Note: the PDK is modified. The flow below ran on IHP SG13G2 with a modified .lib file, in which the cells' delays, pin capacitances and power were randomly rescaled. The results are therefore not those of the original IHP SG13G2. The other PDK files (.lef, .gds, wire RC) are unchanged.

`src/rtl/conv_pkg.sv`:
```
// conv_pkg: constants and small helpers shared by the conv ReLU/max-pool
// collector and its result FIFO.
//   - Register offsets from the device base address.
//   - Bit positions of the status word.
//   - Bit positions of the CFG register.
//   - fp32 helpers:
//     - relu_fp32 clamps any value with the sign bit set to +0.
//     - max_u32 is an unsigned compare. It only works as an fp32 max
//       because both operands are already non-negative after ReLU.
package conv_pkg;

  localparam logic [31:0] OFS_DATA = 32'h0;
  localparam logic [31:0] OFS_STAT = 32'h4;
  localparam logic [31:0] OFS_CFG  = 32'h8;

  localparam int STAT_OVF_BIT    = 31;
  localparam int STAT_EMPTY_BIT  = 30;
  localparam int STAT_FULL_BIT   = 29;
  localparam int STAT_ROWPAR_BIT = 16;
  localparam int STAT_COUNT_W    = 8;

  localparam int CFG_CLR_BIT = 31;
  localparam int CFG_W_BITS  = 6;

  localparam logic [31:0] FP32_ZERO = 32'h0000_0000;

  typedef enum logic [1:0] {
    SEL_DATA,
    SEL_STAT,
    SEL_CFG,
    SEL_NONE
  } reg_sel_t;

  // Any sign-bit-set input (negatives, -0, negative NaN) becomes +0.
  function automatic logic [31:0] relu_fp32(input logic [31:0] x);
    return x[31] ? FP32_ZERO : x;
  endfunction

  // For non-negative IEEE-754 values the bit pattern orders like an unsigned int.
  function automatic logic [31:0] max_u32(input logic [31:0] a, input logic [31:0] b);
    return (a > b) ? a : b;
  endfunction

endpackage

```
`src/rtl/pooled_fifo.sv`:
```
// pooled_fifo: synchronous FIFO holding the pooled results.
//   clk_i   clock
//   rst_i   synchronous reset, active low
//   clr_i   synchronous clear (empties the FIFO)
//   push_i  write request
//   din_i   write data
//   pop_i   read request
//   dout_o  head entry (combinational from the storage array)
//   count_o number of stored entries
//   full_o  the FIFO holds DEPTH entries
//   empty_o the FIFO holds no entries
//   drop_o  a push was refused because the FIFO was full
// Pop and push rules:
//   - A pop while empty is ignored.
//   - A push while full is accepted only when a real pop frees a slot in the
//     same cycle. Otherwise the push is dropped and drop_o is raised.
module pooled_fifo
  import conv_pkg::*;
#(
  parameter int DW    = 32,
  parameter int DEPTH = 16
) (
  input  logic                     clk_i,
  input  logic                     rst_i,
  input  logic                     clr_i,
  input  logic                     push_i,
  input  logic [DW-1:0]            din_i,
  input  logic                     pop_i,
  output logic [DW-1:0]            dout_o,
  output logic [$clog2(DEPTH):0]   count_o,
  output logic                     full_o,
  output logic                     empty_o,
  output logic                     drop_o
);

  localparam int AW = $clog2(DEPTH);

  logic [DW-1:0] mem [DEPTH];
  logic [AW-1:0] wr_ptr_reg;
  logic [AW-1:0] rd_ptr_reg;
  logic [AW:0]   count_reg;
  logic          do_push;
  logic          do_pop;

  assign empty_o = (count_reg == '0);
  assign full_o  = (count_reg == (AW+1)'(DEPTH));
  assign do_pop  = pop_i & ~empty_o;
  assign do_push = push_i & (~full_o | do_pop);
  assign drop_o  = push_i & ~do_push;
  assign count_o = count_reg;
  assign dout_o  = mem[rd_ptr_reg];

  always_ff @(posedge clk_i) begin
    if (!rst_i || clr_i) begin
      wr_ptr_reg <= '0;
      rd_ptr_reg <= '0;
      count_reg  <= '0;
    end else begin
      if (do_push) wr_ptr_reg <= wr_ptr_reg + AW'(1);
      if (do_pop)  rd_ptr_reg <= rd_ptr_reg + AW'(1);
      case ({do_push, do_pop})
        2'b10:   count_reg <= count_reg + (AW+1)'(1);
        2'b01:   count_reg <= count_reg - (AW+1)'(1);
        default: count_reg <= count_reg;
      endcase
    end
  end

  // The storage array is not reset. Only entries between the pointers are ever read.
  always_ff @(posedge clk_i) begin
    if (do_push) mem[wr_ptr_reg] <= din_i;
  end

endmodule

```
`src/rtl/conv_relu_maxpool_collector.sv`:
```
// conv_relu_maxpool_collector: takes raster-order fp32 conv outputs and
// processes them as follows:
//   1. Applies ReLU.
//   2. Max-pools 2x2 windows with stride 2.
//   3. Queues each pooled value for the CPU to read.
// Ports:
//   clk_i        clock
//   rst_i        synchronous reset, active low
//   res_valid_i  conv result valid, one per cycle, no backpressure
//   res_data_i   fp32 conv result
//   en_i         bus access strobe
//   we_i         1 = write, 0 = read
//   addr_i       byte address
//   data_i       write data
//   ready_o      access done (one cycle after en_i)
//   data_o       registered read data
// Register map (offsets from BASE_ADDR):
//   +0x0 R   pop FIFO head
//   +0x4 R   status
//   +0x8 RW  CFG / W
module conv_relu_maxpool_collector
  import conv_pkg::*;
#(
  parameter int               XLEN       = 32,
  parameter int               MAX_W      = 24,
  parameter int               FIFO_DEPTH = 16,
  parameter logic [XLEN-1:0]  BASE_ADDR  = 32'hC440_0000
) (
  input  logic            clk_i,
  input  logic            rst_i,
  input  logic            res_valid_i,
  input  logic [XLEN-1:0] res_data_i,
  input  logic            en_i,
  input  logic            we_i,
  input  logic [XLEN-1:0] addr_i,
  input  logic [XLEN-1:0] data_i,
  output logic            ready_o,
  output logic [XLEN-1:0] data_o
);

  localparam int LBUF_N = MAX_W / 2;
  localparam int LW     = $clog2(LBUF_N);
  localparam int CNT_W  = $clog2(FIFO_DEPTH) + 1;
  localparam logic [CFG_W_BITS-1:0] MAX_W_L = CFG_W_BITS'(MAX_W);

  // Window state
  logic [CFG_W_BITS-1:0] w_reg;
  logic [CFG_W_BITS-1:0] col_reg;
  logic                  row_par_reg;
  logic                  ovf_reg;
  logic [31:0]           hreg_reg;
  // The line buffer holds one horizontal max per window of the even row.
  logic [31:0]           lbuf [LBUF_N];

  // Bus decode
  reg_sel_t              sel;
  logic                  cfg_wr;
  logic                  clr;
  logic                  w_wr;
  logic [CFG_W_BITS-1:0] w_new;
  logic                  w_valid;
  logic                  take;
  logic                  rd_en;
  logic [XLEN-1:0]       rd_mux;
  logic [XLEN-1:0]       stat;

  // Datapath
  logic [31:0]           relu_r;
  logic [31:0]           h;
  logic [31:0]           pooled;
  logic [LW-1:0]         lidx;
  logic                  col_last;

  // FIFO
  logic                  fifo_push;
  logic                  fifo_pop;
  logic [31:0]           fifo_dout;
  logic [CNT_W-1:0]      fifo_count;
  logic                  fifo_full;
  logic                  fifo_empty;
  logic                  fifo_drop;

  // Write-data bits that CFG ignores
  logic                  unused_bits;
  assign unused_bits = ^data_i[XLEN-2:CFG_W_BITS];

  always_comb begin
    sel = SEL_NONE;
    if (addr_i == BASE_ADDR + OFS_DATA)      sel = SEL_DATA;
    else if (addr_i == BASE_ADDR + OFS_STAT) sel = SEL_STAT;
    else if (addr_i == BASE_ADDR + OFS_CFG)  sel = SEL_CFG;
  end

  assign cfg_wr  = en_i & we_i & (sel == SEL_CFG);
  assign clr     = cfg_wr & data_i[CFG_CLR_BIT];
  assign w_new   = data_i[CFG_W_BITS-1:0];
  assign w_valid = ~w_new[0] & (w_new >= 6'd2) & (w_new <= MAX_W_L);
  assign w_wr    = cfg_wr & ~data_i[CFG_CLR_BIT] & w_valid;
  // A clear or an accepted W write resets the window position.
  // Any sample arriving in the same cycle is therefore discarded.
  assign take    = res_valid_i & ~(clr | w_wr);

  assign rd_en    = en_i & ~we_i;
  assign fifo_pop = rd_en & (sel == SEL_DATA);

  assign relu_r   = relu_fp32(res_data_i);
  assign lidx     = col_reg[LW:1];
  assign h        = max_u32(hreg_reg, relu_r);
  assign pooled   = max_u32(lbuf[lidx], h);
  assign col_last = (col_reg == w_reg - 6'd1);

  // A window completes on the odd column of the odd row.
  assign fifo_push = take & col_reg[0] & row_par_reg;

  pooled_fifo #(
    .DW    (32),
    .DEPTH (FIFO_DEPTH)
  ) u_fifo (
    .clk_i   (clk_i),
    .rst_i   (rst_i),
    .clr_i   (clr),
    .push_i  (fifo_push),
    .din_i   (pooled),
    .pop_i   (fifo_pop),
    .dout_o  (fifo_dout),
    .count_o (fifo_count),
    .full_o  (fifo_full),
    .empty_o (fifo_empty),
    .drop_o  (fifo_drop)
  );

  always_comb begin
    stat                                = '0;
    stat[STAT_OVF_BIT]                  = ovf_reg;
    stat[STAT_EMPTY_BIT]                = fifo_empty;
    stat[STAT_FULL_BIT]                 = fifo_full;
    stat[STAT_ROWPAR_BIT]               = row_par_reg;
    stat[STAT_COUNT_W-1:0]              = STAT_COUNT_W'(fifo_count);
  end

  always_comb begin
    rd_mux = '0;
    case (sel)
      SEL_DATA: rd_mux = fifo_empty ? FP32_ZERO : fifo_dout;
      SEL_STAT: rd_mux = stat;
      SEL_CFG:  rd_mux = {{(XLEN-CFG_W_BITS){1'b0}}, w_reg};
      default:  rd_mux = '0;
    endcase
  end

  always_ff @(posedge clk_i) begin
    if (!rst_i) begin
      ready_o     <= 1'b0;
      data_o      <= '0;
      w_reg       <= MAX_W_L;
      col_reg     <= '0;
      row_par_reg <= 1'b0;
      ovf_reg     <= 1'b0;
      hreg_reg    <= '0;
    end else begin
      ready_o <= en_i;
      data_o  <= rd_en ? rd_mux : '0;

      if (clr) begin
        col_reg     <= '0;
        row_par_reg <= 1'b0;
      end else if (w_wr) begin
        w_reg       <= w_new;
        col_reg     <= '0;
        row_par_reg <= 1'b0;
      end else if (take) begin
        if (!col_reg[0]) hreg_reg <= relu_r;
        if (col_last) begin
          col_reg     <= '0;
          row_par_reg <= ~row_par_reg;
        end else begin
          col_reg <= col_reg + 6'd1;
        end
      end

      if (clr)            ovf_reg <= 1'b0;
      else if (fifo_drop) ovf_reg <= 1'b1;
    end
  end

  // The line buffer is not reset.
  // Each slot is written on the even row before the odd row reads it.
  always_ff @(posedge clk_i) begin
    if (take && col_reg[0] && !row_par_reg) lbuf[lidx] <= h;
  end

endmodule

```
`config.mk`:
```
export PLATFORM = ihp-sg13g2
export DESIGN_NAME = conv_relu_maxpool_collector
export DESIGN_NICKNAME = d
export VERILOG_FILES = /design/src/rtl/conv_pkg.sv /design/src/rtl/pooled_fifo.sv /design/src/rtl/conv_relu_maxpool_collector.sv
export SDC_FILE = /design/constraint.sdc
export NUM_CORES = 1
export LEC_CHECK = 0
export BUFFER_PORTS_ARGS = -buffer_cell sg13g2_buf_2
export CAP_MARGIN = 15
export CORE_MARGIN = 20
export CORE_UTILIZATION = 40
export DETAILED_ROUTE_END_ITERATION = 10
export HOLD_SLACK_MARGIN = 0.06
export LIB_FILES = /design/modified/sg13g2_stdcell_typ_1p20V_25C.lib
export PLACE_DENSITY = 0.61
export SYNTH_ARGS = -nofsm -noshare
export SYNTH_HDL_FRONTEND = slang
export SYNTH_SLANG_ARGS = --single-unit
```
`constraint.sdc`:
```
create_clock -name clk_i -period 5.8 [get_ports clk_i]
set_input_delay 0.29 -clock clk_i [delete_from_list [all_inputs] [get_ports clk_i]]
set_output_delay 0.29 -clock clk_i [all_outputs]
set_load 0.01 [all_outputs]
```
`ihp-sg13g2_excerpts/config.mk`:
```
# Some lines of ihp-sg13g2/config.mk
# The design's config.mk overrides what is set with ?=.
export DONT_USE_CELLS += \
sg13g2_lgcp_1 \
sg13g2_sighold \
sg13g2_slgcp_1 \
sg13g2_dfrbp_2
export IO_PLACER_V ?= Metal2
export IO_PLACER_H ?= Metal3
export CORE_MARGIN ?= 17.5
export PLACE_DENSITY ?= 0.65
export MIN_ROUTING_LAYER    ?= Metal2
export MAX_ROUTING_LAYER    ?= Metal5
```
`ihp-sg13g2_excerpts/tech.lef`:
```
# Some lines of ihp-sg13g2/lef/sg13g2_tech.lef
LAYER Metal2
  TYPE ROUTING ;
  DIRECTION VERTICAL ;
  PITCH 0.48 ;
  WIDTH 0.20 ;
END Metal2
LAYER Metal3
  TYPE ROUTING ;
  DIRECTION HORIZONTAL ;
  PITCH 0.42 ;
  WIDTH 0.20 ;
END Metal3
LAYER Metal4
  TYPE ROUTING ;
  DIRECTION VERTICAL ;
  PITCH 0.48 ;
  WIDTH 0.20 ;
END Metal4
LAYER Metal5
  TYPE ROUTING ;
  DIRECTION HORIZONTAL ;
  PITCH 0.42 ;
  WIDTH 0.20 ;
END Metal5
# Some lines of ihp-sg13g2/lef/sg13g2_stdcell.lef
SITE CoreSite
  CLASS CORE ;
  SIZE 0.48 BY 3.78 ;
END CoreSite
```
`ihp-sg13g2_excerpts/setRC.tcl`:
```
# Some lines of ihp-sg13g2/setRC.tcl
# kohm/um and pF/um, for estimates until the routed wires are extracted.
set_layer_rc -layer Metal2 -resistance 2.53519E-03 -capacitance 1.69121E-04
set_layer_rc -layer Metal3 -resistance 1.54329E-03 -capacitance 1.82832E-04
set_layer_rc -layer Metal4 -resistance 6.31424E-04 -capacitance 1.66454E-04
set_layer_rc -layer Metal5 -resistance 6.84051E-04 -capacitance 8.57431E-05
set_wire_rc -signal -resistance 2.07259E-03 -capacitance 1.73072E-04
set_wire_rc -clock -resistance 2.48603E-03 -capacitance 1.44812E-04
```
`ihp-sg13g2_excerpts/modified/cells.lib`:
```
/* Modified .lib (not the original IHP SG13G2 values) */
/* An excerpt, not the whole library; the values are the modified ones that the flow read. Cells:
   for some kinds of gate, the type with the most instances after synthesis (run 1). It also covers
   part of the worst setup path after layout (run 1). Delay tables are given for some arcs of that
   path, cut to the rows and columns near its slews and loads. Of an arc's conditions, only those
   that set its delay on the path are kept. The other tables are samples, cut to their first index
   points. Everything else is left out. */
/* /design/modified/sg13g2_stdcell_typ_1p20V_25C.lib (modified) */
library (sg13g2_stdcell_typ_1p20V_25C) {
  delay_model : table_lookup;
  capacitive_load_unit (1,pf);
  leakage_power_unit : "1pW";
  time_unit : "1ns";
  voltage_unit : "1V";
  nom_voltage : 1.2;
  power_lut_template (POWER_7x7ds1) {
    variable_1 : input_transition_time;
    variable_2 : total_output_net_capacitance;
  }
  lu_table_template (TIMING_DELAY_7x7ds1) {
    variable_1 : input_net_transition;
    variable_2 : total_output_net_capacitance;
  }
  power_lut_template (passive_POWER_7x1ds1) {
    variable_1 : input_transition_time;
  }
  cell (sg13g2_a21oi_1) {
    area : 9.072;
    cell_leakage_power : 179.729;
    pin (Y) {
      direction : "output";
      function : "!((A1*A2)+B1)";
    }
    pin (A1) {
      direction : "input";
      capacitance : 0.0036167;
      rise_capacitance : 0.0035831;
      fall_capacitance : 0.0036503;
    }
    pin (A2) {
      direction : "input";
      capacitance : 0.00365939;
      rise_capacitance : 0.00371498;
      fall_capacitance : 0.00360379;
    }
    pin (B1) {
      direction : "input";
      capacitance : 0.00345395;
      rise_capacitance : 0.00353856;
      fall_capacitance : 0.00336935;
    }
  }
  cell (sg13g2_a221oi_1) {
    area : 14.5152;
    pin (Y) {
      direction : "output";
      function : "!((A1*A2)+(B1*B2)+C1)";
      timing () {
        related_pin : "B2";
        timing_sense : negative_unate;
        timing_type : combinational;
        when : "(A1 * !A2 * B1 * !C1)";
        cell_rise (TIMING_DELAY_7x7ds1) {
          index_1 ("0.0186, 0.0966, 0.174");
          index_2 ("0.0234, 0.039");
          values ( \
            "0.469557, 0.679554", \
            "0.516513, 0.727019", \
            "0.557442, 0.768204" \
          );
        }
      }
    }
    pin (A1) {
      direction : "input";
      capacitance : 0.00355986;
      rise_capacitance : 0.0035295;
      fall_capacitance : 0.00359022;
    }
    pin (A2) {
      direction : "input";
      capacitance : 0.00360296;
      rise_capacitance : 0.00366091;
      fall_capacitance : 0.00354503;
    }
    pin (B1) {
      direction : "input";
      capacitance : 0.00350944;
      rise_capacitance : 0.00349945;
      fall_capacitance : 0.00351942;
    }
    pin (B2) {
      direction : "input";
      capacitance : 0.00362471;
      rise_capacitance : 0.0037023;
      fall_capacitance : 0.00354713;
    }
    pin (C1) {
      direction : "input";
      capacitance : 0.00342708;
      rise_capacitance : 0.00352004;
      fall_capacitance : 0.00333412;
    }
  }
  cell (sg13g2_and2_1) {
    area : 9.072;
    cell_leakage_power : 192.654;
    pin (X) {
      direction : "output";
      function : "(A*B)";
    }
    pin (A) {
      direction : "input";
      capacitance : 0.00279682;
      rise_capacitance : 0.00279881;
      fall_capacitance : 0.00279481;
    }
    pin (B) {
      direction : "input";
      capacitance : 0.00278973;
      rise_capacitance : 0.00284845;
      fall_capacitance : 0.00273101;
    }
  }
  cell (sg13g2_and4_1) {
    area : 14.5152;
    pin (X) {
      direction : "output";
      function : "(A*B*C*D)";
      timing () {
        related_pin : "A";
        timing_sense : positive_unate;
        timing_type : combinational;
        cell_rise (TIMING_DELAY_7x7ds1) {
          index_1 ("0.0186, 0.0966");
          index_2 ("0.001, 0.0234, 0.039");
          values ( \
            "0.131988, 0.228114, 0.280973", \
            "0.166878, 0.263799, 0.316564" \
          );
        }
      }
    }
    pin (A) {
      direction : "input";
      capacitance : 0.00260675;
      rise_capacitance : 0.00259204;
      fall_capacitance : 0.00262145;
    }
    pin (B) {
      direction : "input";
      capacitance : 0.00274537;
      rise_capacitance : 0.00278329;
      fall_capacitance : 0.00270744;
    }
    pin (C) {
      direction : "input";
      capacitance : 0.00274031;
      rise_capacitance : 0.00278847;
      fall_capacitance : 0.00269215;
    }
    pin (D) {
      direction : "input";
      capacitance : 0.00274907;
      rise_capacitance : 0.00280761;
      fall_capacitance : 0.00269051;
    }
  }
  cell (sg13g2_buf_1) {
    area : 7.2576;
    cell_leakage_power : 188.642;
    pin (X) {
      direction : "output";
      function : "A";
    }
    pin (A) {
      direction : "input";
      capacitance : 0.00264817;
      rise_capacitance : 0.00268249;
      fall_capacitance : 0.00261384;
    }
  }
  cell (sg13g2_buf_8) {
    area : 23.5872;
    pin (X) {
      direction : "output";
      function : "A";
      timing () {
        related_pin : "A";
        timing_sense : positive_unate;
        timing_type : combinational;
        cell_fall (TIMING_DELAY_7x7ds1) {
          index_1 ("0.174, 0.3294");
          index_2 ("0.001, 0.1872");
          values ( \
            "0.199899, 0.310166", \
            "0.257078, 0.375166" \
          );
        }
      }
    }
    pin (A) {
      direction : "input";
      capacitance : 0.010022;
      rise_capacitance : 0.0101894;
      fall_capacitance : 0.00985458;
    }
  }
  cell (sg13g2_dfrbpq_1) {
    area : 48.9888;
    cell_leakage_power : 1230.34;
    pin (Q) {
      direction : "output";
      function : "IQ";
    }
    pin (CLK) {
      direction : "input";
      capacitance : 0.00296356;
      rise_capacitance : 0.0031772;
      fall_capacitance : 0.0027143;
      internal_power () {
        rise_power (passive_POWER_7x1ds1) {
          index_1 ("0.0186, 0.0966");
          values ( \
            "0.0180063, 0.0173766" \
          );
        }
      }
    }
    pin (D) {
      direction : "input";
      capacitance : 0.00151899;
      rise_capacitance : 0.0015082;
      fall_capacitance : 0.0015298;
    }
    pin (RESET_B) {
      direction : "input";
      capacitance : 0.00544273;
      rise_capacitance : 0.00545335;
      fall_capacitance : 0.00543387;
    }
    ff (IQ,IQN) {
      clear : "RESET_B'";
      clocked_on : "CLK";
      next_state : "D";
    }
  }
  cell (sg13g2_dfrbpq_2) {
    area : 50.8032;
    pin (Q) {
      direction : "output";
      function : "IQ";
      timing () {
        related_pin : "CLK";
        timing_sense : non_unate;
        timing_type : rising_edge;
        cell_fall (TIMING_DELAY_7x7ds1) {
          index_1 ("0.0186, 0.0966");
          index_2 ("0.001, 0.0468");
          values ( \
            "0.313576, 0.430838", \
            "0.384221, 0.501347" \
          );
        }
      }
    }
    pin (CLK) {
      direction : "input";
      capacitance : 0.00297359;
      rise_capacitance : 0.0031876;
      fall_capacitance : 0.00272391;
    }
    pin (D) {
      direction : "input";
      capacitance : 0.00152291;
      rise_capacitance : 0.00151226;
      fall_capacitance : 0.00153357;
    }
    pin (RESET_B) {
      direction : "input";
      capacitance : 0.00548987;
      rise_capacitance : 0.00550096;
      fall_capacitance : 0.00548064;
    }
    ff (IQ,IQN) {
      clear : "RESET_B'";
      clocked_on : "CLK";
      next_state : "D";
    }
  }
  cell (sg13g2_inv_1) {
    area : 5.4432;
    cell_leakage_power : 151.208;
    pin (Y) {
      direction : "output";
      function : "!(A)";
      timing () {
        related_pin : "A";
        timing_sense : negative_unate;
        timing_type : combinational;
        cell_rise (TIMING_DELAY_7x7ds1) {
          index_1 ("0.0186, 0.0966, 0.174");
          index_2 ("0.001, 0.0234, 0.039");
          values ( \
            "0.0283793, 0.117158, 0.176829", \
            "0.0549701, 0.175783, 0.237832", \
            "0.0682538, 0.222221, 0.291507" \
          );
        }
      }
    }
    pin (A) {
      direction : "input";
      capacitance : 0.0025807;
      rise_capacitance : 0.00262728;
      fall_capacitance : 0.00253414;
    }
  }
  cell (sg13g2_mux2_2) {
    area : 19.9584;
    pin (X) {
      direction : "output";
      function : "(!S*A0)+(S*A1)";
      timing () {
        related_pin : "S";
        timing_sense : negative_unate;
        timing_type : combinational;
        when : "(A0 * !A1)";
        cell_fall (TIMING_DELAY_7x7ds1) {
          index_1 ("0.0186, 0.0966");
          index_2 ("0.001, 0.0468, 0.078");
          values ( \
            "0.23994, 0.357831, 0.414885", \
            "0.289975, 0.408245, 0.465004" \
          );
        }
      }
    }
    pin (A0) {
      direction : "input";
      capacitance : 0.0029384;
      rise_capacitance : 0.00298024;
      fall_capacitance : 0.00289656;
    }
    pin (A1) {
      direction : "input";
      capacitance : 0.00304779;
      rise_capacitance : 0.00308977;
      fall_capacitance : 0.0030058;
    }
    pin (S) {
      direction : "input";
      capacitance : 0.00534471;
      rise_capacitance : 0.00539392;
      fall_capacitance : 0.0052955;
    }
  }
  cell (sg13g2_mux4_1) {
    area : 38.1024;
    cell_leakage_power : 976.448;
    pin (X) {
      direction : "output";
      function : "(A0*(!S0*!S1))+(A1*(S0*!S1))+(A2*(!S0*S1))+(A3*(S0*S1))";
      internal_power () {
        related_pin : "S1";
        rise_power (POWER_7x7ds1) {
          index_1 ("0.0186, 0.0966, 0.174");
          index_2 ("0.001, 0.0234, 0.039");
          values ( \
            "0.0144268, 0.0150072, 0.0150959", \
            "0.0149959, 0.015699, 0.0157452", \
            "0.0155235, 0.0160553, 0.016195" \
          );
        }
      }
    }
    pin (A0) {
      direction : "input";
      capacitance : 0.00294934;
      rise_capacitance : 0.00299543;
      fall_capacitance : 0.00290326;
    }
    pin (A1) {
      direction : "input";
      capacitance : 0.00292532;
      rise_capacitance : 0.00296858;
      fall_capacitance : 0.00288208;
    }
    pin (A2) {
      direction : "input";
      capacitance : 0.00294791;
      rise_capacitance : 0.00299217;
      fall_capacitance : 0.00290366;
    }
    pin (A3) {
      direction : "input";
      capacitance : 0.00301338;
      rise_capacitance : 0.00305639;
      fall_capacitance : 0.00297035;
    }
    pin (S0) {
      direction : "input";
      capacitance : 0.00874371;
      rise_capacitance : 0.0104205;
      fall_capacitance : 0.00706691;
    }
    pin (S1) {
      direction : "input";
      capacitance : 0.00531913;
      rise_capacitance : 0.0053777;
      fall_capacitance : 0.00526057;
    }
  }
  cell (sg13g2_nand2_1) {
    area : 7.2576;
    cell_leakage_power : 109.682;
    pin (Y) {
      direction : "output";
      function : "!(A*B)";
    }
    pin (A) {
      direction : "input";
      capacitance : 0.00357855;
      rise_capacitance : 0.00363027;
      fall_capacitance : 0.00352683;
    }
    pin (B) {
      direction : "input";
      capacitance : 0.00369287;
      rise_capacitance : 0.00383908;
      fall_capacitance : 0.00354665;
    }
  }
  cell (sg13g2_nand4_1) {
    area : 10.8864;
    pin (Y) {
      direction : "output";
      function : "!(A*B*C*D)";
      timing () {
        related_pin : "A";
        timing_sense : negative_unate;
        timing_type : combinational;
        cell_fall (TIMING_DELAY_7x7ds1) {
          index_1 ("0.0186, 0.0966");
          index_2 ("0.001, 0.0234");
          values ( \
            "0.0685706, 0.283452", \
            "0.0999406, 0.323401" \
          );
        }
      }
    }
    pin (A) {
      direction : "input";
      capacitance : 0.00356008;
      rise_capacitance : 0.00359906;
      fall_capacitance : 0.00352108;
    }
    pin (B) {
      direction : "input";
      capacitance : 0.00373282;
      rise_capacitance : 0.00385266;
      fall_capacitance : 0.00361298;
    }
    pin (C) {
      direction : "input";
      capacitance : 0.00375605;
      rise_capacitance : 0.00389164;
      fall_capacitance : 0.00362045;
    }
    pin (D) {
      direction : "input";
      capacitance : 0.00371918;
      rise_capacitance : 0.00387037;
      fall_capacitance : 0.003568;
    }
  }
  cell (sg13g2_nor2_1) {
    area : 7.2576;
    cell_leakage_power : 132.678;
    pin (Y) {
      direction : "output";
      function : "!(A+B)";
    }
    pin (A) {
      direction : "input";
      capacitance : 0.00291905;
      rise_capacitance : 0.00289169;
      fall_capacitance : 0.00294641;
    }
    pin (B) {
      direction : "input";
      capacitance : 0.0028023;
      rise_capacitance : 0.00287306;
      fall_capacitance : 0.00273153;
    }
  }
  cell (sg13g2_nor4_2) {
    area : 21.7728;
    pin (Y) {
      direction : "output";
      function : "!(A+B+C+D)";
      timing () {
        related_pin : "A";
        timing_sense : negative_unate;
        timing_type : combinational;
        cell_rise (TIMING_DELAY_7x7ds1) {
          index_1 ("0.174, 0.3294");
          index_2 ("0.001, 0.0468");
          values ( \
            "0.298962, 0.841725", \
            "0.343077, 0.908649" \
          );
        }
      }
    }
    pin (A) {
      direction : "input";
      capacitance : 0.00552852;
      rise_capacitance : 0.00546466;
      fall_capacitance : 0.00559238;
    }
    pin (B) {
      direction : "input";
      capacitance : 0.00548847;
      rise_capacitance : 0.00547182;
      fall_capacitance : 0.00550512;
    }
    pin (C) {
      direction : "input";
      capacitance : 0.00544518;
      rise_capacitance : 0.00547214;
      fall_capacitance : 0.00541821;
    }
    pin (D) {
      direction : "input";
      capacitance : 0.00531261;
      rise_capacitance : 0.00548993;
      fall_capacitance : 0.00513529;
    }
  }
  cell (sg13g2_o21ai_1) {
    area : 9.072;
    cell_leakage_power : 206.423;
    pin (Y) {
      direction : "output";
      function : "!((A1+A2)*B1)";
      timing () {
        related_pin : "A1";
        timing_sense : negative_unate;
        timing_type : combinational;
        cell_rise (TIMING_DELAY_7x7ds1) {
          index_1 ("0.0186, 0.0966");
          index_2 ("0.001, 0.0234");
          values ( \
            "0.0755309, 0.252699", \
            "0.107744, 0.289316" \
          );
        }
      }
      internal_power () {
        related_pin : "B1";
        rise_power (POWER_7x7ds1) {
          index_1 ("0.0186, 0.0966, 0.174");
          index_2 ("0.001, 0.0234, 0.039");
          values ( \
            "0.00236481, 0.00308194, 0.00307129", \
            "0.00215065, 0.00275236, 0.00280677", \
            "0.0023577, 0.00255036, 0.00274077" \
          );
        }
      }
    }
    pin (A1) {
      direction : "input";
      capacitance : 0.00310183;
      rise_capacitance : 0.00318705;
      fall_capacitance : 0.00301661;
    }
    pin (A2) {
      direction : "input";
      capacitance : 0.00307335;
      rise_capacitance : 0.00324534;
      fall_capacitance : 0.00290137;
    }
    pin (B1) {
      direction : "input";
      capacitance : 0.00295286;
      rise_capacitance : 0.00303565;
      fall_capacitance : 0.00287007;
    }
  }
  cell (sg13g2_or2_1) {
    area : 9.072;
    cell_leakage_power : 243.577;
    pin (X) {
      direction : "output";
      function : "(A+B)";
    }
    pin (A) {
      direction : "input";
      capacitance : 0.00274031;
      rise_capacitance : 0.00272982;
      fall_capacitance : 0.00275079;
    }
    pin (B) {
      direction : "input";
      capacitance : 0.0025498;
      rise_capacitance : 0.00260735;
      fall_capacitance : 0.00249225;
    }
  }
  cell (sg13g2_or3_1) {
    area : 12.7008;
    pin (X) {
      direction : "output";
      function : "(A+B+C)";
      timing () {
        related_pin : "B";
        timing_sense : positive_unate;
        timing_type : combinational;
        cell_rise (TIMING_DELAY_7x7ds1) {
          index_1 ("0.3294, 0.6408");
          index_2 ("0.001, 0.0234, 0.039");
          values ( \
            "0.29822, 0.427349, 0.506923", \
            "0.391689, 0.534927, 0.613102" \
          );
        }
      }
    }
    pin (A) {
      direction : "input";
      capacitance : 0.0028796;
      rise_capacitance : 0.00289134;
      fall_capacitance : 0.00286786;
    }
    pin (B) {
      direction : "input";
      capacitance : 0.00280567;
      rise_capacitance : 0.00284646;
      fall_capacitance : 0.00276488;
    }
    pin (C) {
      direction : "input";
      capacitance : 0.00266742;
      rise_capacitance : 0.00277432;
      fall_capacitance : 0.00256053;
    }
  }
  cell (sg13g2_tiehi) {
    area : 7.2576;
    cell_leakage_power : 78.3892;
    pin (L_HI) {
      direction : "output";
      function : "1";
    }
  }
  cell (sg13g2_xnor2_1) {
    area : 14.5152;
    cell_leakage_power : 340.842;
    pin (Y) {
      direction : "output";
      function : "!(A^B)";
      timing () {
        related_pin : "A";
        timing_sense : non_unate;
        timing_type : combinational;
        cell_rise (TIMING_DELAY_7x7ds1) {
          index_1 ("0.0186, 0.0966, 0.174");
          index_2 ("0.001, 0.0234");
          values ( \
            "0.0582038, 0.199464", \
            "0.0876734, 0.233884", \
            "0.105981, 0.263613" \
          );
        }
      }
    }
    pin (A) {
      direction : "input";
      capacitance : 0.00545314;
      rise_capacitance : 0.00548533;
      fall_capacitance : 0.00542094;
    }
    pin (B) {
      direction : "input";
      capacitance : 0.00493566;
      rise_capacitance : 0.00495632;
      fall_capacitance : 0.004915;
    }
  }
}
```
Results with the modified .lib:
* The excerpt's cells in the synthesized netlist (run 1)
** Cells by type
- dfrbpq_1 :: number 967, area 47372.2 um2
- nand2_1 :: number 825, area 5987.5 um2
- o21ai_1 :: number 811, area 7357.4 um2
- buf_1 :: number 383, area 2779.7 um2
- mux4_1 :: number 248, area 9449.4 um2
- nor2_1 :: number 228, area 1654.7 um2
- a21oi_1 :: number 197, area 1787.2 um2
- inv_1 :: number 65, area 353.8 um2
- and2_1 :: number 62, area 562.5 um2
- a221oi_1 :: number 39, area 566.1 um2
- xnor2_1 :: number 35, area 508.0 um2
- buf_8 :: number 30, area 707.6 um2
- mux2_2 :: number 30, area 598.8 um2
- or2_1 :: number 23, area 208.7 um2
- nand4_1 :: number 16, area 174.2 um2
- or3_1 :: number 10, area 127.0 um2
- and4_1 :: number 8, area 116.1 um2
- nor4_2 :: number 2, area 43.5 um2
- tiehi :: number 1, area 7.3 um2
- types not in the excerpt (21) :: number 421, area 6438.3 um2
- total :: number 4401, area 86799.9 um2

* Slew, load and delay along the final worst setup path (run 1)
With extracted wires. A load is pins plus wire; the timer also models wire resistance, so a delay can differ from the table's value at that load.
** Start of the path
- Kind :: flip-flop to flip-flop
- Clock arrival at the launching flip-flop :: 0.7488 ns
** Arcs
- dfrbpq_2 :: arc CLK->Q, edges rise->fall, wire delay to the input 0.0000 ns, input slew 0.0411 ns, fanout 4, load 0.0199 pF, cell delay 0.3821 ns, arrival at the output 1.1309 ns
- nor2b_2 :: arc B_N->Y, edges fall->fall, wire delay to the input 0.0003 ns, input slew 0.0809 ns, fanout 1, load 0.0071 pF, cell delay 0.2096 ns, arrival at the output 1.3408 ns
- nor4_2 :: arc C->Y, edges fall->rise, wire delay to the input 0.0001 ns, input slew 0.0608 ns, fanout 1, load 0.0046 pF, cell delay 0.2454 ns, arrival at the output 1.5862 ns
- a221oi_1 :: arc C1->Y, edges rise->fall, wire delay to the input 0.0000 ns, input slew 0.2075 ns, fanout 2, load 0.0069 pF, cell delay 0.1447 ns, arrival at the output 1.7309 ns
- or4_1 :: arc D->X, edges fall->fall, wire delay to the input 0.0000 ns, input slew 0.1478 ns, fanout 2, load 0.0150 pF, cell delay 0.4314 ns, arrival at the output 2.1623 ns
- nor3_2 :: arc C->Y, edges fall->rise, wire delay to the input 0.0003 ns, input slew 0.1485 ns, fanout 2, load 0.0147 pF, cell delay 0.2852 ns, arrival at the output 2.4478 ns
- nor2b_2 :: arc A->Y, edges rise->fall, wire delay to the input 0.0002 ns, input slew 0.2689 ns, fanout 2, load 0.0120 pF, cell delay 0.1729 ns, arrival at the output 2.6210 ns
- buf_2 :: arc A->X, edges fall->fall, wire delay to the input 0.0001 ns, input slew 0.1259 ns, fanout 8, load 0.0390 pF, cell delay 0.2542 ns, arrival at the output 2.8753 ns
- a221oi_1 :: arc B2->Y, edges fall->rise, wire delay to the input 0.0006 ns, input slew 0.1177 ns, fanout 3, load 0.0243 pF, cell delay 0.5392 ns, arrival at the output 3.4150 ns
- or3_1 :: arc B->X, edges rise->rise, wire delay to the input 0.0005 ns, input slew 0.5452 ns, fanout 1, load 0.0061 pF, cell delay 0.3948 ns, arrival at the output 3.8103 ns
- and4_1 :: arc A->X, edges rise->rise, wire delay to the input 0.0001 ns, input slew 0.0905 ns, fanout 2, load 0.0126 pF, cell delay 0.2144 ns, arrival at the output 4.0248 ns
- nand4_1 :: arc A->Y, edges rise->fall, wire delay to the input 0.0002 ns, input slew 0.0896 ns, fanout 2, load 0.0130 pF, cell delay 0.2158 ns, arrival at the output 4.2408 ns
- nor4_2 :: arc A->Y, edges fall->rise, wire delay to the input 0.0001 ns, input slew 0.2146 ns, fanout 2, load 0.0153 pF, cell delay 0.4816 ns, arrival at the output 4.7225 ns
- nor3_2 :: arc C->Y, edges rise->fall, wire delay to the input 0.0004 ns, input slew 0.3759 ns, fanout 1, load 0.0042 pF, cell delay 0.1572 ns, arrival at the output 4.8801 ns
- a221oi_1 :: arc B1->Y, edges fall->rise, wire delay to the input 0.0000 ns, input slew 0.1324 ns, fanout 2, load 0.0185 pF, cell delay 0.4476 ns, arrival at the output 5.3277 ns
- buf_8 :: arc A->X, edges rise->rise, wire delay to the input 0.0004 ns, input slew 0.4418 ns, fanout 8, load 0.1331 pF, cell delay 0.3676 ns, arrival at the output 5.6957 ns
- buf_8 :: arc A->X, edges rise->rise, wire delay to the input 0.0026 ns, input slew 0.1415 ns, fanout 5, load 0.0502 pF, cell delay 0.2040 ns, arrival at the output 5.9024 ns
- mux2_2 :: arc S->X, edges rise->fall, wire delay to the input 0.0016 ns, input slew 0.0667 ns, fanout 5, load 0.0572 pF, cell delay 0.4066 ns, arrival at the output 6.3105 ns
- buf_8 :: arc A->X, edges fall->fall, wire delay to the input 0.0025 ns, input slew 0.1821 ns, fanout 3, load 0.0172 pF, cell delay 0.2125 ns, arrival at the output 6.5255 ns
- o21ai_1 :: arc A1->Y, edges fall->rise, wire delay to the input 0.0001 ns, input slew 0.0459 ns, fanout 1, load 0.0109 pF, cell delay 0.1658 ns, arrival at the output 6.6914 ns
** End of the path
- Arrival time :: 6.6915 ns
- Required time :: 6.2521 ns
- Path slack :: -0.4394 ns

Results with the modified .lib:
==> results of run 1 <==
==> cells by family (layout without fill, tap and decap cells) <==
logic type      Yosys count  in the layout  synth area share [%]
compound gates         1093           1093                  11.8
other cells               1            967               0.00836
buf+inv                 575           1239                  7.40
xor+xnor                 45             45                 0.753
simple gates           1376           1376                  12.5
mux                     344            344                  13.0
flops                   967            967                  54.6
==> critical path, cell delays in order, from the launching register on <==
cell and delay (ns):
dfrbpq_2 0.38, nor2b_2 0.21, nor4_2 0.25, a221oi_1 0.14, or4_1 0.43, nor3_2 0.29, nor2b_2 0.17, buf_2 0.25
a221oi_1 0.54, or3_1 0.39, and4_1 0.21, nand4_1 0.22, nor4_2 0.48, nor3_2 0.16, a221oi_1 0.45, buf_8 0.37
buf_8 0.20, mux2_2 0.41, buf_8 0.21, o21ai_1 0.17
==> layer usage <==
metal | wire length [um] | GRT usage, %
Metal4 | 4080 | 0.0771
Metal3 | 86700 | 15.7
Metal5 | 35 | 0
Metal2 | 89000 | 19.8
==> cell usage in the layout, fill, tap and decap left out, types with 3 or more instances in the layout <==
master,count
or4_1,4
nor2b_1,55
tiehi,967
dlygate4sd3_1,28
a221oi_1,39
xor2_1,10
or3_1,10
nor3_2,3
buf_16,179
nor2b_2,4
a22oi_1,27
o21ai_1,811
and4_1,8
nand4_1,16
nand2b_1,63
nor3_1,21
a21o_1,15
a21oi_1,82
a21oi_2,119
and2_1,62
buf_4,32
mux4_1,248
xnor2_1,35
buf_8,106
or2_1,22
nand2b_2,4
nor2_1,228
inv_1,65
mux2_1,65
dfrbpq_1,966
buf_2,193
and3_1,6
nor4_1,14
nand3_1,22
nand3b_1,4
nand2_1,825
buf_1,635
mux2_2,31
==> worst max path at each step <==
stage,start,end,slack (ns)
after floorplan,hreg_reg[13]$_SDFFE_PN0P_,u_fifo.mem[14][5]$_DFFE_PP_,0.31
after global placement,res_data_i[31],u_fifo.mem[11][16]$_DFFE_PP_,-0.41
after detailed placement,res_data_i[31],u_fifo.mem[10][16]$_DFFE_PP_,-0.43
after CTS,hreg_reg[13]$_SDFFE_PN0P_,u_fifo.mem[2][16]$_DFFE_PP_,-0.19
after global routing,hreg_reg[13]$_SDFFE_PN0P_,u_fifo.mem[13][5]$_DFFE_PP_,-0.75
final,hreg_reg[13]$_SDFFE_PN0P_,u_fifo.mem[6][9]$_DFFE_PP_,-0.44
==> cell type report <==
class                   count  area (sq um)  area share, %
tie cells                 967          7020           6.60
inverters                  66           361          0.340
flip-flops and latches    967         47400           44.6
clock buffers             178          8040           7.56
repair buffers            995          9860           9.28
multi-input cells        2858         33600           31.6
==> cells in the mapped netlist <==
library cell	n
inv_2	1
tiehi	1
mux2_2	30
buf_1	383
a221oi_1	39
nor2_2	2
nor4_1	14
or3_1	10
a21oi_2	4
a22oi_1	27
nor2_1	228
nand3_1	22
buf_16	46
xor2_1	10
or4_1	4
nand2_1	825
inv_1	65
xnor2_1	35
and3_1	6
nand2b_2	4
and2_1	62
nor4_2	2
o21ai_1	811
nand4_1	16
nor2b_2	3
mux4_1	248
buf_8	30
dfrbpq_1	967
nor2b_1	56
nand3b_1	4
nor3_2	3
and4_1	8
a21o_1	15
mux2_1	66
nor3_1	21
buf_4	6
or2_1	23
a21oi_1	197
nand2b_1	63
buf_2	44
==> power groups by stage <==
stage | Combinational (mW) | Clock, mW | Sequential [mW]
2_1_floorplan | 1.75 | 0 | 15.1
3_3_place_gp | 1.86 | 0 | 15.1
3_5_place_dp | 1.87 | 0 | 15.1
4_1_cts | 2.01 | 8.40 | 14.9
5_1_grt | 2.36 | 8.65 | 14.9
6_report | 2.21 | 8.36 | 14.9
==> what timing repair did <==
| item | in CTS | in global routing |
|---|---|---|
| pin swaps | 9 | 81 |
| setup endpoints to repair | 480 | 480 |
| setup buffers | 17 | 10 |
| hold buffers | 28 | 0 |
| gates resized for setup | 44 | 168 |
| endpoints found under the hold margin | 26 | 0 |
==> results.tsv, run 1 <==
stage	metric	value	unit
outcome	status	finished with violations	
outcome	violations	fanout limit, setup timing	
clocking	root_buffer	buf_16	
floorplanning	die_h	506	um
sta	worst_hold_slack	0.168	ns
logic_synthesis	ys_warn_count	1	
placement	place_area	96200	sq um
sta	setup_viol	480	
setup_path	rrSetupSlack	-0.44	ns
sta	fin_crit	6.24	ns
sta	finalCritPeriodShare	108	%
hold_path	worstHoldStart	we_i	
power_and_ir_drop	switching_share	13.0	%
setup_path	critPathLaunchType	flip-flop	
setup_path	reg2reg_depth	19	
setup_path	required	6.25	ns
floorplanning	die_w	506	um
logic_synthesis	synth_cells	4401	
setup_path	r2r-start	hreg_reg[13]$_SDFFE_PN0P_	
floorplanning	die_area	256000	sq um
floorplanning	core_area	215000	sq um
clocking	cts-buffers-inserted	170	
floorplanning	nWellTaps	0	
cells_and_area	postLayoutCoreUtil	49.5	%
grt	grt_overflow	0	
power_and_ir_drop	ir_drop	5.50	mV
grt	track_usage	8.83	%
cells_and_area	largest_reg_flops	496	
power_and_ir_drop	power_frac_clock	32.8	%
logic_synthesis	ys_seq_elements	967	
sta	finalClockSkew	0.0214	ns
setup_path	worst_setup_path_end_kind	flip-flop	
route	dr.pass1.iters	5	
cells_and_area	antennaDiodeCount	0	
cells_and_area	design_area	106000	sq um
clocking	clock-sinks	967	
route	wl	180000	um
logic_synthesis	syn_area	86800	sq um
floorplanning	rows	122	
placement	pre_cts_ws	-0.433	ns
job	drv_cap	0	
cells_and_area	drive_above_1_share	11.2	%
setup_path	r2r_end	u_fifo.mem[6][9]$_DFFE_PP_	
placement	io_buffers	108	
setup_path	crit_fanout	8	
logic_synthesis	yosysTopAreaCell	dfrbpq_1	
hold_path	min_to	data_o[0]$_SDFF_PN0_	
logic_synthesis	synth.distinct_cells	40	
cells_and_area	instances_no_fill	6031	
floorplanning	start_util	40.4	%
sta	slew_headroom	62.8	%
sta	slew_viol_final	0	
clocking	cts_tree	done	
floorplanning	io_pins	134	
power_and_ir_drop	net-switching-power	3.32	mW
sta	rsz0062_at_grt	yes	
route	drtAntennaViolNets	0	
logic_synthesis	synth.area.top_cells	dfrbpq_1 55%, mux4_1 11%, o21ai_1 8.5%	
sta	fin_tns_setup	-135.33	ns
route	dr.first_iter.drc_count	1538	
power_and_ir_drop	total_power	25.5	mW
logic_synthesis	yosysSeqAreaShare	54.6	%
power_and_ir_drop	sequentialPowerShare	58.6	%
clocking	path_clk_slew	0.04	ns
sta	drv_fanout	1	
cells_and_area	registers.top_by_ff_count	u_fifo.mem	
cells_and_area	syn2layout_area_growth	22.5	%
placement	gp_congestion	0.505	
sta	worstMarginPinSlew	0.932	ns
route	routedWlPerCell	29.8	um
placement	place_inst	5799	
placement	dp_hpwl	138000	um
setup_path	path_class	flip-flop to flip-flop	
cells_and_area	nets	6126	
cells_and_area	n_fill_cell	11900	
setup_path	arrival	6.69	ns
power_and_ir_drop	power_density	240	nW/um^2
sta	setup_ws	-0.439	ns
power_and_ir_drop	pwr-share-comb	8.7	%
clocking	clk_latency	0.75	ns
clocking	clk_path_buf_depth	4	
power_and_ir_drop	p_leak	10900	nW
hold_path	min_path_cells	5	
power_and_ir_drop	internal_power	22.2	mW
route	viasPerCell	5.88	
grt	grt_max_degree	17	
hold_path	hp-class	primary input to flip-flop	
route	num_vias	35500	
sta	hold_viol	0	
grt	grt_pass1_wl	268000	um
logic_synthesis	netlist.area_leader.share	54.6	%
sta	fmax	0.160	GHz
logic_synthesis	avgSynthCellArea	19.7	sq um
clocking	htreeDepth	5	
grt	first_global_vias	36500	
route	route.detailed.drc	0	
cells_and_area	top_regs	u_fifo.mem x496, lbuf x372, data_o x32	
grt	antenna_found_initial	3	
Note: power is estimated with default switching activity, not from simulation.
==> run 2: changes to the inputs <==
CAP_MARGIN = 10   (was 15)
SYNTH_HIERARCHICAL = 1   (was not set)
Results with the modified .lib:
==> run 2 against run 1 <==
The flow still finishes with violations (fanout limit, setup timing). Count of clock-buffer cells in the layout is the same. Cell area grew 1.2%. Sequential power is essentially flat.
==> results.tsv, run 2 <==
stage	metric	value	unit
power_and_ir_drop	total_power	25.8	mW
cells_and_area	design_area	108000	sq um
grt	antenna_found_initial	0	
setup_path	crit_fanout	8	
job	drv_cap	0	
setup_path	cp_cell_sequence	inv_1 > a221oi_1 > a21o_1 > nand4_1 > a221oi_1 > a221oi_1 > buf_2 > o21ai_1 > buf_2 > buf_8 > mux2_1 > buf_8 > a22oi_1 > or4_1 > nand4_1 > a22oi_1 > a221oi_1 > nor2_2 > buf_8 > buf_1 > mux2_2 > buf_8 > mux2_1	
setup_path	required	6.31	ns
logic_synthesis	syn_area	89500	sq um
logic_synthesis	synthTopCellsByCount	983 x dfrbpq_1, 748 x mux2_1, 266 x buf_1	
clocking	cts_tree	done	
cells_and_area	registers.top_by_ff_count	u_fifo/mem	
cells_and_area	drive_above_1_share	11.2	%
clocking	root_buffer	buf_16	
grt	grt_pass1_wl	266000	um
placement	place_area	98200	sq um
grt	first_global_vias	34300	
sta	hold_viol	0	
setup_path	r2r-start	hreg_reg[9]$_SDFFE_PN0P_	
route	drtAntennaViolNets	0	
sta	slew_viol_final	0	
setup_path	arrival	6.37	ns
floorplanning	die_h	513	um
floorplanning	die_area	263000	sq um
route	route.detailed.drc	0	
floorplanning	start_util	40.4	%
clocking	clk_latency	0.75	ns
power_and_ir_drop	power_density	240	nW/um^2
setup_path	cp-startpoint	hreg_reg[9]$_SDFFE_PN0P_	
placement	gp_congestion	0.474	
sta	setup_ws	-0.0592	ns
setup_path	r2r_end	u_fifo/mem[9][12]$_DFFE_PP_	
placement	pre_cts_ws	-0.666	ns
setup_path	critPathMaxStageDelay	0.45	ns
cells_and_area	n_fill_cell	12200	
logic_synthesis	synth_cells	3903	
floorplanning	die_w	513	um
logic_synthesis	synth.most_common_cell	dfrbpq_1	
logic_synthesis	netlist.area_leader.share	53.8	%
logic_synthesis	avgSynthCellArea	22.9	sq um
setup_path	rrSetupSlack	-0.06	ns
power_and_ir_drop	p_leak	11500	nW
outcome	status	finished with violations	
cells_and_area	final_common_cell	tiehi	
cells_and_area	largest_reg_flops	512	
floorplanning	nWellTaps	0	
cells_and_area	nets	5554	
clocking	clock-sinks	983	
route	routedWlPerCell	32.8	um
logic_synthesis	yosysTopAreaCell	dfrbpq_1	
clocking	htreeDepth	5	
sta	worstMarginPinSlew	2.16	ns
cells_and_area	antennaDiodeCount	0	
logic_synthesis	synthXorXnorAreaFrac	0.827	%
setup_path	cp.depth	23	
route	wl	179000	um
setup_path	worst_setup_path_end_kind	flip-flop	
cells_and_area	top_regs	u_fifo/mem x512, lbuf x372, data_o x32	
sta	worst_hold_slack	0.185	ns
sta	slew_headroom	13.8	%
cells_and_area	syn2layout_area_growth	20.2	%
sta	drv_fanout	1	
sta	fin_tns_setup	-1.65	ns
hold_path	hp-class	primary input to flip-flop	
cells_and_area	mostFrequentLayoutCells	983 x tiehi, 979 x dfrbpq_1, 719 x mux2_1	
placement	io_buffers	108	
cells_and_area	multi_input_area	35300	sq um
sta	fin_crit	5.86	ns
clocking	cts-buffers-inserted	172	
logic_synthesis	ys_warn_count	4	
logic_synthesis	synth_comb_area_leader	multiplexers	
sta	finalCritPeriodShare	101	%
grt	track_usage	8.63	%
setup_path	reg2reg_depth	23	
logic_synthesis	synth_ff_type	dfrbpq_1	
clocking	path_clk_slew	0.04	ns
setup_path	critPathTopFamily	compound AO/OA/AOI/OAI gates	
setup_path	path_class	flip-flop to flip-flop	
sta	finalClockSkew	0.0249	ns
cells_and_area	seq_area	48200	sq um
placement	dp_hpwl	136000	um
floorplanning	core_area	222000	sq um
clocking	clk_path_buf_depth	4	
setup_path	critPathLaunchType	flip-flop	
route	dr.first_iter.drc_count	1359	
sta	setup_viol	66	
setup_path	cp_slowest_cell	mux2_2	
setup_path	cp_num_buf_inv	8	
sta	rsz0062_at_grt	yes	
power_and_ir_drop	ir_drop	9.78	mV
sta	fmax	0.171	GHz
route	num_vias	32300	
grt	grt_overflow	0	
logic_synthesis	synth.distinct_cells	43	
logic_synthesis	synth.area.top_cells	dfrbpq_1 54%, mux2_1 15%, mux4_1 9.3%	
logic_synthesis	synth_compound_area_share	5.55	%
route	dr.pass1.iters	7	
logic_synthesis	muxShareOfSynthArea	25.0	%
logic_synthesis	yosys.area_share.simple	7.96	%
floorplanning	rows	124	
setup_path	endpoint	u_fifo/mem[9][12]$_DFFE_PP_	
outcome	violations	fanout limit, setup timing	
logic_synthesis	ys_seq_elements	983	
route	viasPerCell	5.92	
floorplanning	io_pins	134	
logic_synthesis	yosysSeqAreaShare	53.8	%
grt	grt_max_degree	17	
==> run 2: cell count changes in the layout (fill, tap and decap cells not counted), sizes merged, moves of 30 or more <==
cell	change
mux2	+675
o21ai	-576
nand2	-561
buf	-120
a22oi	+72
a21oi	-59
mux4	-30
==> run 2: worst min-delay path by stage <==
stage	to	cells past startpoint	from
2_1_floorplan	lbuf[6][23]$_DFFE_PP_	2	lbuf[6][23]$_DFFE_PP_
3_3_place_gp	lbuf[7][23]$_DFFE_PP_	2	lbuf[7][23]$_DFFE_PP_
3_5_place_dp	lbuf[7][27]$_DFFE_PP_	2	lbuf[7][27]$_DFFE_PP_
4_1_cts	hreg_reg[16]$_SDFFE_PN0P_	6	res_data_i[16]
5_1_grt	hreg_reg[16]$_SDFFE_PN0P_	6	res_data_i[16]
6_report	hreg_reg[16]$_SDFFE_PN0P_	6	res_data_i[16]
==> run 2: per-stage QoR <==
step / utilization [%] / cells
6_report: 48.5 / 5457
4_1_cts: 48.2 / 5450
5_1_grt: 48.5 / 5457
3_3_place_gp: 44.3 / 5244
3_5_place_dp: 44.3 / 5246
2_1_floorplan: - / 4884
==> run 2: worst min-delay path, delay by kind of cell <==
kind / cells / cell delay [ns]
buffers and inverters: 2 / 0.24
and+or+nand+nor: 3 / 0.24
AOI/OAI and AO/OA: 1 / 0.09
==> run 2: what timing repair did <==
| item | in CTS | in global routing |
|---|---|---|
| hold buffers | 12 | 0 |
| setup buffers | 15 | 7 |
| pin swaps | 23 | 23 |
| endpoints found under the hold margin | 10 | 0 |
| resized for setup | 72 | 79 |
| setup endpoints to repair | 480 | 480 |
==> run 2: cells by family after synthesis <==
logic type,Yosys count
multiplexers,989
flip-flops,983
AND/OR/NAND/NOR,836
buffers and inverters,531
AO/OA/AOI/OAI,510
XOR/XNOR,51
other,3
==> run 2: layer usage <==
layer / vias to the layer above / routed length [um] / global-route usage (%)
Metal4: 2 / 3720 / 0.119
Metal3: 453 / 80600 / 14.3
Metal2: 14900 / 94600 / 20.6
Metal1: 17000 / - / -
Metal5: - / 4 / 0
==> run 2: final cells by class <==
cell class	count	area share, %
clock buffer	178	7.47
multi-input combinational	2386	32.8
tie	984	6.64
timing repair buffer	859	7.95
sequential	983	44.8
inverter	67	0.342
==> run 2: power breakdown <==
group,switching [mW],internal (mW)
Combinational,0.967,1.31
Sequential,0.0448,15.2
Clock,2.32,6.03
